===== src/rtl/bus_rr_scheduler.sv =====
// Round-robin owner of the shared broadcast bus: pops one packet from the winning
// terminal FIFO, decodes its destination ID and pushes it to one or all other terminals.
module bus_rr_scheduler #(
    parameter int              drvrs     = 4,
    parameter int              pckg_sz   = 16,
    parameter int              id_w      = 8,
    parameter logic [id_w-1:0] broadcast = id_w'(8'hFF)
) (
    input  logic                       clk,
    input  logic                       reset,
    input  logic [drvrs-1:0]           pndng,
    input  logic [drvrs*pckg_sz-1:0]   D_pop,
    output logic [drvrs-1:0]           pop,
    output logic [drvrs-1:0]           push,
    output logic [pckg_sz-1:0]         D_push,
    output logic [$clog2(drvrs)-1:0]   grant_id,
    output logic                       busy,
    output logic [15:0]                pkt_cnt,
    output logic [15:0]                drop_cnt
);
    // state | meaning
    // IDLE  | no transfer in flight, arbitrating from ptr
    // POP   | pop strobe to granted FIFO, head packet captured
    // PUSH  | packet on the bus to its destination(s), re-arbitrate from grant+1
    localparam int GW = $clog2(drvrs);

    typedef enum logic [1:0] {IDLE, POP, PUSH} state_t;

    state_t              state_q, state_d;
    logic [GW-1:0]       grant_q, grant_d;
    logic [GW-1:0]       ptr_q, ptr_d;
    logic [pckg_sz-1:0]  pkt_q, pkt_d;
    logic [15:0]         pkt_cnt_q, pkt_cnt_d;
    logic [15:0]         drop_cnt_q, drop_cnt_d;
    logic [id_w-1:0]     id;
    logic [GW-1:0]       next_g;
    logic [drvrs-1:0]    grant_oh;

    function automatic logic [GW-1:0] rr_pick(input logic [drvrs-1:0] req,
                                              input logic [GW-1:0]    start);
        logic found;
        int   idx;
        rr_pick = start;
        found   = 1'b0;
        for (int k = 0; k < drvrs; k++) begin
            idx = (int'(start) + k) % drvrs;
            if (!found && req[idx]) begin
                rr_pick = GW'(idx);
                found   = 1'b1;
            end
        end
    endfunction

    always_ff @(posedge clk) begin
        if (reset) begin
            state_q    <= IDLE;
            grant_q    <= '0;
            ptr_q      <= '0;
            pkt_q      <= '0;
            pkt_cnt_q  <= '0;
            drop_cnt_q <= '0;
        end else begin
            state_q    <= state_d;
            grant_q    <= grant_d;
            ptr_q      <= ptr_d;
            pkt_q      <= pkt_d;
            pkt_cnt_q  <= pkt_cnt_d;
            drop_cnt_q <= drop_cnt_d;
        end
    end

    always_comb begin
        state_d    = state_q;
        grant_d    = grant_q;
        ptr_d      = ptr_q;
        pkt_d      = pkt_q;
        pkt_cnt_d  = pkt_cnt_q;
        drop_cnt_d = drop_cnt_q;
        pop        = '0;
        push       = '0;
        D_push     = '0;
        id         = pkt_q[pckg_sz-1 -: id_w];
        next_g     = GW'((int'(grant_q) + 1) % drvrs);
        grant_oh   = drvrs'(1) << grant_q;
        case (state_q)
            IDLE: begin
                if (|pndng) begin
                    grant_d = rr_pick(pndng, ptr_q);
                    state_d = POP;
                end
            end
            POP: begin
                pop     = grant_oh;
                pkt_d   = D_pop[int'(grant_q)*pckg_sz +: pckg_sz];
                state_d = PUSH;
            end
            PUSH: begin
                D_push = pkt_q;
                ptr_d  = next_g;
                if (id == broadcast) begin
                    push      = ~grant_oh;
                    pkt_cnt_d = pkt_cnt_q + 16'd1;
                end else if (int'(id) < drvrs && int'(id) != int'(grant_q)) begin
                    push      = drvrs'(1) << id;
                    pkt_cnt_d = pkt_cnt_q + 16'd1;
                end else if (drop_cnt_q != 16'hFFFF) begin
                    drop_cnt_d = drop_cnt_q + 16'd1;
                end
                // Next winner is chosen here so back-to-back packets take two cycles each.
                if (|pndng) begin
                    grant_d = rr_pick(pndng, next_g);
                    state_d = POP;
                end else begin
                    state_d = IDLE;
                end
            end
            default: state_d = IDLE;
        endcase
    end

    assign busy     = (state_q == POP) || (state_q == PUSH);
    assign grant_id = grant_q;
    assign pkt_cnt  = pkt_cnt_q;
    assign drop_cnt = drop_cnt_q;

endmodule


===== config.mk =====
export PLATFORM = asap7
export DESIGN_NAME = bus_rr_scheduler
export DESIGN_NICKNAME = d
export VERILOG_FILES = /design/src/rtl/bus_rr_scheduler.sv
export SDC_FILE = /design/constraint.sdc
export NUM_CORES = 1
export LEC_CHECK = 0
export BUFFER_PORTS_ARGS = -buffer_cell BUFx2_ASAP7_75t_R
export CORE_MARGIN = 1.5
export CORE_UTILIZATION = 57
export CORNER = WC
export DETAILED_ROUTE_END_ITERATION = 16
export GPL_ROUTABILITY_DRIVEN = 0
export PLACE_DENSITY = 0.87
export SYNTH_ARGS = -nofsm -noshare
export SYNTH_HDL_FRONTEND = slang
export SYNTH_SLANG_ARGS = --single-unit

===== constraint.sdc =====
# times in ps, capacitances in fF
create_clock -name clk -period 1130 [get_ports clk]
set_input_delay 113 -clock clk [delete_from_list [all_inputs] [get_ports clk]]
set_output_delay 113 -clock clk [all_outputs]
set_load 1 [all_outputs]

==> results of run 1 <==
==> cell usage in the layout, fill, tap and decap left out, types with 2 or more instances in the layout <==
master,instances
AOI221x1,3
BUFx2,138
NAND2x1,26
OR3x1,18
AO32x1,3
OR4x1,14
OA211x2,26
OA21x2,5
AND5x1,2
NOR2x1,28
AO222x2,16
AND2x2,41
DFFHQNx1,54
AOI21x1,5
AO31x2,3
AO21x1,29
OR5x1,3
OR2x2,7
AND3x1,27
XNOR2x2,12
AND4x1,8
INVx1,46
OAI21x1,9
NOR3x1,3
==> worst max path at each step <==
stage | depth (start not counted) | to | startpoint
detailed placement | 6 | push[1] | grant_id[0]
global route | 6 | push[1] | grant_id[0]
CTS | 6 | push[1] | grant_id[0]
floorplan | 9 | drop_cnt[9] | grant_id[1]
finish | 6 | push[1] | grant_id[0]
global placement | 6 | push[1] | grant_id[0]
==> kinds of logic (layout without fill, tap and decap cells) <==
group / count (synthesis) / count (layout) / share of synthesized area
XOR/XNOR: 14 / 14 / 0.04217
AO/OA/AOI/OAI: 103 / 103 / 0.2399
AND/OR/NAND/NOR: 180 / 180 / 0.3093
buffers and inverters: 100 / 186 / 0.1148
flip-flops: 54 / 54 / 0.2938
==> per-stage QoR <==
step | std cells | hold WS [ps]
global route | 607 | 49.94
global placement | 599 | 83.89
floorplan | 451 | 78.43
finish | 607 | 54.55
CTS | 607 | 56.46
detailed placement | 599 | 84.45
==> per-layer routing <==
layer | track usage | up-vias | wire (um)
M3 | 0.1697 | 352 | 551
M6 | 0 | 0 | 0
M4 | 0.03719 | 81 | 171
M1 | - | 1727 | -
M2 | 0.1935 | 2261 | 409
M5 | 0.03099 | 0 | 72
M7 | 0 | - | 0
==> power by group through the flow <==
stage / registers, mW / clock network, mW / logic (mW)
6_report: 0.0496 / 0.0188 / 0.0287
5_1_grt: 0.0498 / 0.0202 / 0.0300
4_1_cts: 0.0496 / 0.0186 / 0.0286
3_5_place_dp: 0.0514 / 0 / 0.0285
3_3_place_gp: 0.0514 / 0 / 0.0282
2_1_floorplan: 0.0506 / 0 / 0.0257
==> worst max-delay path: cells and delay by family, from the launching register on <==
family,cells,cell delay (ps)
buffers and inverters,3,256
DFF,1,98
and+or+nand+nor,2,91
AOI/OAI and AO/OA,1,51
==> final cells by class <==
type                    count  area [um^2]  area share
flip-flops and latches     54        15.75      0.2553
inverters                  47        2.070     0.03356
clock buffers               7       0.5103    0.008272
well taps                  70        2.041     0.03309
repair buffers            131        9.550      0.1548
clock inverters             1      0.07290    0.001182
multi-input cells         297        31.70      0.5138
==> registers in the layout (all words and copies together) (netlist names) <==
register	flops
state_q	2
grant_id	2
pkt_cnt	16
ptr_q	2
drop_cnt	16
pkt_q	16
==> flow_metrics.py, run 1 <==
metrics = {
    "status": {
        "status": "complete, no violations",
    },
    "clocking": {
        "clock-sinks": 54,
        "root_buffer": "BUFx2",
        "cts_hold_buffers": 0,
        "cts_post_setup_buffers_inserted": 0,
        "clk_latency_ps": 88,
        "cts-resized-gates": 0,
        "clk_pin_slew_worst_paths_ps": 75,
        "cts_buffers": 5,
        "cts_tree": "built",
        "cts_max_path_buffers": 2,
        "htreeDepth": 2,
    },
    "routing": {
        "antenna_left": 0,
        "dr_total_vias": 4421,
        "wl_um": 1204,
        "drtIter0Drc": 129,
        "firstDrtPassIters": 5,
        "routedWlPerCell_um": 1.984,
        "via_per_inst": 7.283,
        "drc": 0,
    },
    "critical_path": {
        "start_kind": "flip-flop",
        "crit_chain": "BUFx2 -> INVx1 -> NAND2x1 -> AO32x1 -> AND2x2 -> BUFx2",
        "crit_required_ps": 1017,
        "slowest_delay_ps": 134,
        "end_kind": "output port",
        "regToRegSetupSlack_ps": 547,
        "worst_path_max_delay_cell": "INVx1",
        "crit_fanout": 30,
        "r2r_start": "grant_id[1]",
        "worstPathArrival_ps": 587,
        "path_common_cell": "BUFx2",
        "r2r_end": "drop_cnt[9]",
        "r2r_cells": 6,
        "path_class": "flip-flop to output port",
    },
    "power": {
        "power_frac_comb": 0.295,
        "switchingPower_mw": 0.02895,
        "p_int_mw": 0.06736,
        "finalPower_mw": 0.09710,
        "p_per_area_nw_per_um2": 1574,
        "p_clk_frac": 0.194,
        "netSwitchingFraction": 0.2981,
        "p_seq_frac": 0.511,
        "irDropWorstVdd_v": 0.0007270,
        "leakagePower_nw": 791.7,
    },
    "job": {
        "maxCapViolations": 0,
    },
    "synth": {
        "syn_area_um2": 53.60,
        "yosysTopAreaCell": "DFFHQNx1",
        "synth-seq-cells": 54,
        "seq_area_frac_synth": 0.2938,
        "synth-async-reset-ratio": 0,
        "ys_types": 35,
        "netlist_instances": 451,
        "synth_ff_type": "DFFHQNx1",
        "synth_common_cells": "DFFHQNx1, BUFx2, INVx1, AND2x2, AO21x1",
        "syn_area_per_cell_um2": 0.1188,
        "syn-num-nets": 521,
        "ys_top_cells_by_area": "DFFHQNx1, AND2x2, BUFx2",
        "netlist.area_leader.share": 0.2938,
        "yosysMostFrequentCell": "DFFHQNx1",
        "yosysWarnings": 1,
    },
    "sta": {
        "hold_viol": 0,
        "fin_ws_ps": 430.0,
        "rsz0062_at_grt": "false",
        "fin_worst_skew_ps": 10.24,
        "tightest_slew_ps": 248.0,
        "layout_worst_path_cycle_share": 0.6195,
        "finalMaxSlewViolations": 0,
        "max_freq_mhz": 1429,
        "setup_viol": 0,
        "tns_ps": 0,
        "maxSlewHeadroom": 0.2252,
        "period_needed_ps": 700.0,
    },
    "floorplan": {
        "fp.coreArea_um2": 91.34,
        "die_w_um": 12.70,
        "die_y_um": 12.70,
        "die_area_um2": 161.2,
        "pin_count": 129,
        "row_count": 35,
        "start_util": 0.5867,
    },
    "finish": {
        "fin_util": 0.6753,
        "syn_to_final_growth_pct": 15.10,
        "fillers": 492,
        "fin_area_um2": 61.69,
        "final_nets": 606,
        "drive_gt1_frac": 0.4730,
        "diodes": 0,
    },
    "min_path": {
        "min_from": "reset",
        "holdPathStages": 2,
        "worst_hold_path.endpoint": "drop_cnt[15]",
        "hold_class": "input pin to flip-flop",
    },
    "global_routing": {
        "track_usage": 0.08825,
        "grt_max_degree": 48,
        "grt_pass1_vias": 4077,
        "gr-total-overflow": 0,
        "grt_pass1_wl_um": 1941,
    },
    "place": {
        "hpwl_um": 967.1,
        "portBuffers": 128,
        "pre_cts_ws_ps": 541.3,
        "dpl_cell_area_um2": 61.10,
    },
}
(Power assumes the default switching activity.)
==> run 2, diff against run 1 <==
Settings changed: CORE_UTILIZATION 57 to 48, PLACE_DENSITY 0.87 to 0.79.
Clock period 1130 ps to 590 ps, I/O delays scaled along.
==> run 2 against run 1 <==
Compared with the run above: critical path type unchanged; first-iteration DRC count grew 6.2%; register-to-register slack worse by 480 ps; largest power group unchanged; clock skew grew 1.3 ps; clock power rose to 2.7 times the previous value; flip-flop and latch count stayed put; combinational power rose by 95%.
==> flow_metrics.py, run 2 (same netlist as run 1, synthesis figures left out) <==
metrics = {
    "status": {
        "status": "complete, no violations",
    },
    "critical_path": {
        "regToRegSetupSlack_ps": 67,
        "end_kind": "output port",
        "slowest_delay_ps": 106,
        "path_common_cell": "BUFx2",
        "startpoint": "grant_id[1]",
        "cp_num_buf_inv": 4,
        "r2r_start": "pkt_q[9]",
        "crit_chain": "BUFx2 -> INVx1 -> BUFx2 -> NAND2x1 -> AO32x1 -> AND2x2 -> BUFx2",
        "worst_path_max_delay_cell": "DFFHQNx1",
        "worstPathArrival_ps": 512,
        "crit_fanout": 15,
        "start_kind": "flip-flop",
        "r2r_cells": 6,
        "path_class": "flip-flop to output port",
        "crit_cells": 7,
        "crit_required_ps": 531,
        "r2r_end": "drop_cnt[9]",
        "crit_family": "buffers and inverters",
    },
    "routing": {
        "via_per_inst": 7.045,
        "drc": 0,
        "drtIter0Drc": 137,
        "routedWlPerCell_um": 1.989,
        "dr_wl_m4_um": 127,
        "m2Wirelength_um": 461,
        "dr_total_vias": 4361,
        "firstDrtPassIters": 4,
        "wl_um": 1231,
        "wl_m3_um": 549,
        "antenna_left": 0,
        "top_layer_used": "M5",
    },
    "floorplan": {
        "row_count": 38,
        "fp.coreArea_um2": 108.0,
        "pin_count": 129,
        "start_util": 0.4961,
        "die_w_um": 13.57,
        "die_y_um": 13.57,
        "die_area_um2": 184.0,
    },
    "clocking": {
        "clk_latency_ps": 90,
        "cts_max_path_buffers": 2,
        "cts_tree": "built",
        "clock-sinks": 54,
        "clk_pin_slew_worst_paths_ps": 79,
        "cts_buffers": 5,
        "root_buffer": "BUFx2",
        "cts_post_setup_buffers_inserted": 0,
        "htreeDepth": 2,
    },
    "min_path": {
        "worst_hold_path.endpoint": "drop_cnt[15]",
        "holdPathStages": 3,
        "min_from": "reset",
        "hold_class": "input pin to flip-flop",
    },
    "sta": {
        "tns_ps": 0,
        "maxSlewHeadroom": 0.3126,
        "period_needed_ps": 571.5,
        "fin_ws_ps": 18.54,
        "tightest_slew_ps": 220.0,
        "rsz0062_at_grt": "false",
        "hold_viol": 0,
        "finalMaxSlewViolations": 0,
        "max_freq_mhz": 1750,
        "setup_viol": 0,
        "fin_worst_skew_ps": 11.57,
        "layout_worst_path_cycle_share": 0.9686,
    },
    "finish": {
        "fin_area_um2": 62.78,
        "syn_to_final_growth_pct": 17.14,
        "fillers": 584,
        "fin_util": 0.5811,
        "diodes": 0,
        "layout_common_cells": "BUFx2, DFFHQNx1, INVx1, AND2x2, AO21x1",
        "final_nets": 612,
        "multiInputGateArea_um2": 31.70,
        "drive_gt1_frac": 0.4807,
        "final-seq-area_um2": 15.75,
        "final_common_cell": "BUFx2",
    },
    "global_routing": {
        "gr-total-overflow": 0,
        "track_usage": 0.07863,
        "grt_max_degree": 48,
        "grt_pass1_wl_um": 1916,
        "grt_pass1_vias": 4136,
    },
    "place": {
        "dpl_cell_area_um2": 61.66,
        "hpwl_um": 987.9,
        "pre_cts_ws_ps": 85.56,
        "portBuffers": 128,
    },
    "power": {
        "irDropWorstVdd_v": 0.001782,
        "p_per_area_nw_per_um2": 3214,
        "finalPower_mw": 0.2018,
        "leakagePower_nw": 810.9,
    },
    "job": {
        "maxCapViolations": 0,
    },
}
[run 2: how the worst max path moves through the flow]
stage,endpoint,slack (ps)
2_1_floorplan,drop_cnt[9],83
3_3_place_gp,drop_cnt[9],96
3_5_place_dp,drop_cnt[9],86
4_1_cts,push[1],5
5_1_grt,push[2],0.07
6_report,push[2],19
[run 2: report_power, final]
group          internal, mW  switching (mW)
sequential           0.0899         0.00395
clock                0.0237          0.0279
combinational        0.0295          0.0260
total                 0.143          0.0578
[run 2: final cells by class]
type                    count  area share
multi-input cells         297      0.5049
flip-flops and latches     54      0.2508
repair buffers            137      0.1593
well taps                  76     0.03530
inverters                  47     0.03321
clock buffers               7     0.01463
clock inverters             1    0.001858
[run 2: per-stage QoR]
step	hold WS, ps	cells
final	24.45	619
after global routing	20.08	619
after CTS	21.64	619
after detailed placement	83.59	610
after global placement	83.55	610
after floorplan	78.43	451
[run 2: tightest hold or removal path, stage by stage]
cell and delay [ps]:
BUFx2 19, BUFx2 48, OAI21x1 21
[run 2: per-layer routing]
metal | GRT usage | vias up
M1 | - | 1739
M6 | 0 | 0
M3 | 0.1453 | 264
M5 | 0.03509 | 0
M7 | 0 | -
M4 | 0.03351 | 78
M2 | 0.1731 | 2280
[run 2: timing repair]
item / 4_1_cts / 5_1_grt
hold buffers: 1 / 0
gates resized for setup: 0 / 1
endpoints found under the hold margin: 1 / 0
setup endpoints to repair: 0 / 1
==> run 3, diff against run 2 <==
Settings changed: CORE_ASPECT_RATIO set to 2, CTS_BUF_LIST set to BUFx8_ASAP7_75t_R BUFx16f_ASAP7_75t_R.
==> run 3 against run 2 <==
Compared with the run above: clock-buffer cell count is the same; non-clock buffer count shrank 1; largest power group unchanged; final area grew 2.3%; critical path depth is the same.
==> flow_metrics.py, run 3 (same netlist as run 1, synthesis figures left out) <==
metrics = {
    "floorplan": {
        "fp.coreArea_um2": 108.7,
        "die_w_um": 10.47,
        "pin_count": 129,
        "die_y_um": 17.94,
        "row_count": 54,
        "die_area_um2": 187.9,
        "start_util": 0.4933,
    },
    "critical_path": {
        "slowest_delay_ps": 94,
        "path_class": "flip-flop to output port",
        "end_kind": "output port",
        "crit_fanout": 15,
        "path_common_cell": "BUFx2",
        "crit_required_ps": 531,
        "startpoint": "grant_id[1]",
        "worst_path_max_delay_cell": "DFFHQNx1",
        "crit_chain": "BUFx2 -> INVx1 -> BUFx3 -> NAND2x1 -> AO32x1 -> AND2x2 -> BUFx2",
        "worstPathArrival_ps": 497,
        "start_kind": "flip-flop",
        "r2r_start": "pkt_q[9]",
    },
    "power": {
        "irDropWorstVdd_v": 0.001219,
        "p_per_area_nw_per_um2": 3434,
        "finalPower_mw": 0.2205,
        "leakagePower_nw": 823.6,
    },
    "routing": {
        "drc": 0,
        "dr_total_vias": 4266,
        "via_per_inst": 6.563,
        "drtIter0Drc": 133,
        "antenna_left": 0,
        "wl_um": 1260,
        "firstDrtPassIters": 3,
        "routedWlPerCell_um": 1.938,
    },
    "finish": {
        "final_common_cell": "BUFx2",
        "layout_common_cells": "BUFx2, DFFHQNx1, INVx1, AND2x2, AO21x1",
        "fillers": 645,
        "diodes": 0,
        "final_nets": 611,
        "drive_gt1_frac": 0.4779,
        "syn_to_final_growth_pct": 19.78,
        "final-seq-area_um2": 15.75,
        "multiInputGateArea_um2": 31.70,
    },
    "clocking": {
        "cts_post_setup_buffers_inserted": 0,
        "clk_latency_ps": 72,
        "cts_hold_buffers": 0,
        "htreeDepth": 2,
        "cts_tree": "built",
        "cts_buffers": 5,
        "clock-sinks": 54,
        "root_buffer": "BUFx8",
        "cts_max_path_buffers": 2,
        "cts-resized-gates": 0,
        "clk_pin_slew_worst_paths_ps": 30,
    },
    "global_routing": {
        "track_usage": 0.07997,
        "gr-total-overflow": 0,
        "grt_max_degree": 48,
        "grt_pass1_wl_um": 1992,
        "grt_pass1_vias": 4213,
    },
    "status": {
        "status": "complete, no violations",
    },
    "min_path": {
        "min_from": "reset",
        "hold_class": "input pin to flip-flop",
    },
    "sta": {
        "maxSlewHeadroom": 0.2999,
        "rsz0062_at_grt": "false",
        "setup_viol": 0,
        "hold_viol": 0,
        "period_needed_ps": 556.0,
        "layout_worst_path_cycle_share": 0.9424,
        "max_freq_mhz": 1799,
        "hold_ws_ps": 29.80,
        "finalMaxSlewViolations": 0,
        "tns_ps": 0,
        "tightest_slew_ps": 224.0,
        "fin_worst_skew_ps": 4.548,
    },
    "place": {
        "portBuffers": 128,
        "hpwl_um": 1048,
    },
    "job": {
        "maxCapViolations": 0,
    },
}
-- run 3: final timing paths --
| check | slack [ps] | depth (start not counted) | endpoint |
|---|---|---|---|
| max | 34 | 7 | push[2] |
| min | 30 | 2 | drop_cnt[15] |
| max reg2reg | 84 | 6 | drop_cnt[9] |
| min reg2reg | 82 | 1 | drop_cnt[15] |
-- run 3: area by class of cell --
cell class | instances | area share
Multi-Input combinational cell | 297 | 0.4938
Tap cell | 108 | 0.04906
Sequential cell | 54 | 0.2453
Clock inverter | 1 | 0.001136
Inverter | 47 | 0.03225
Clock buffer | 7 | 0.02362
Timing Repair Buffer | 136 | 0.1549
-- run 3: where the power goes --
group,leakage (nW),internal [mW],switching [mW]
Combinational,651,0.0296,0.0254
Sequential,141,0.0902,0.00400
Clock,31.7,0.0411,0.0294
Total,824,0.161,0.0588
-- run 3: through the flow --
stage               worst slack (ps)  std cells  cell area [um^2]  utilization
floorplan                      82.93        451             53.60            -
global placement               95.81        642             62.61       0.5762
detailed placement             88.29        642             62.61       0.5762
CTS                            35.87        650             64.20       0.5908
global route                   13.35        650             64.20       0.5908
finish                         33.99        650             64.20       0.5908
-- run 3: routing by layer --
| metal | global-route usage | routed length (um) | share of wire |
|---|---|---|---|
| M2 | 0.1356 | 399 | 0.32 |
| M3 | 0.1841 | 671 | 0.53 |
| M4 | 0.03613 | 125 | 0.099 |
| M5 | 0.02987 | 64 | 0.051 |
| M6 | 0 | 0 | 0 |
| M7 | 0 | 0 | 0 |
-- run 3: worst max-delay path, delay by kind of cell, from the launching register on --
| kind | cells | cell delay, ps |
|---|---|---|
| DFF | 1 | 94 |
| and+or+nand+nor | 2 | 55 |
| buffers and inverters | 4 | 217 |
| AOI/OAI and AO/OA | 1 | 55 |
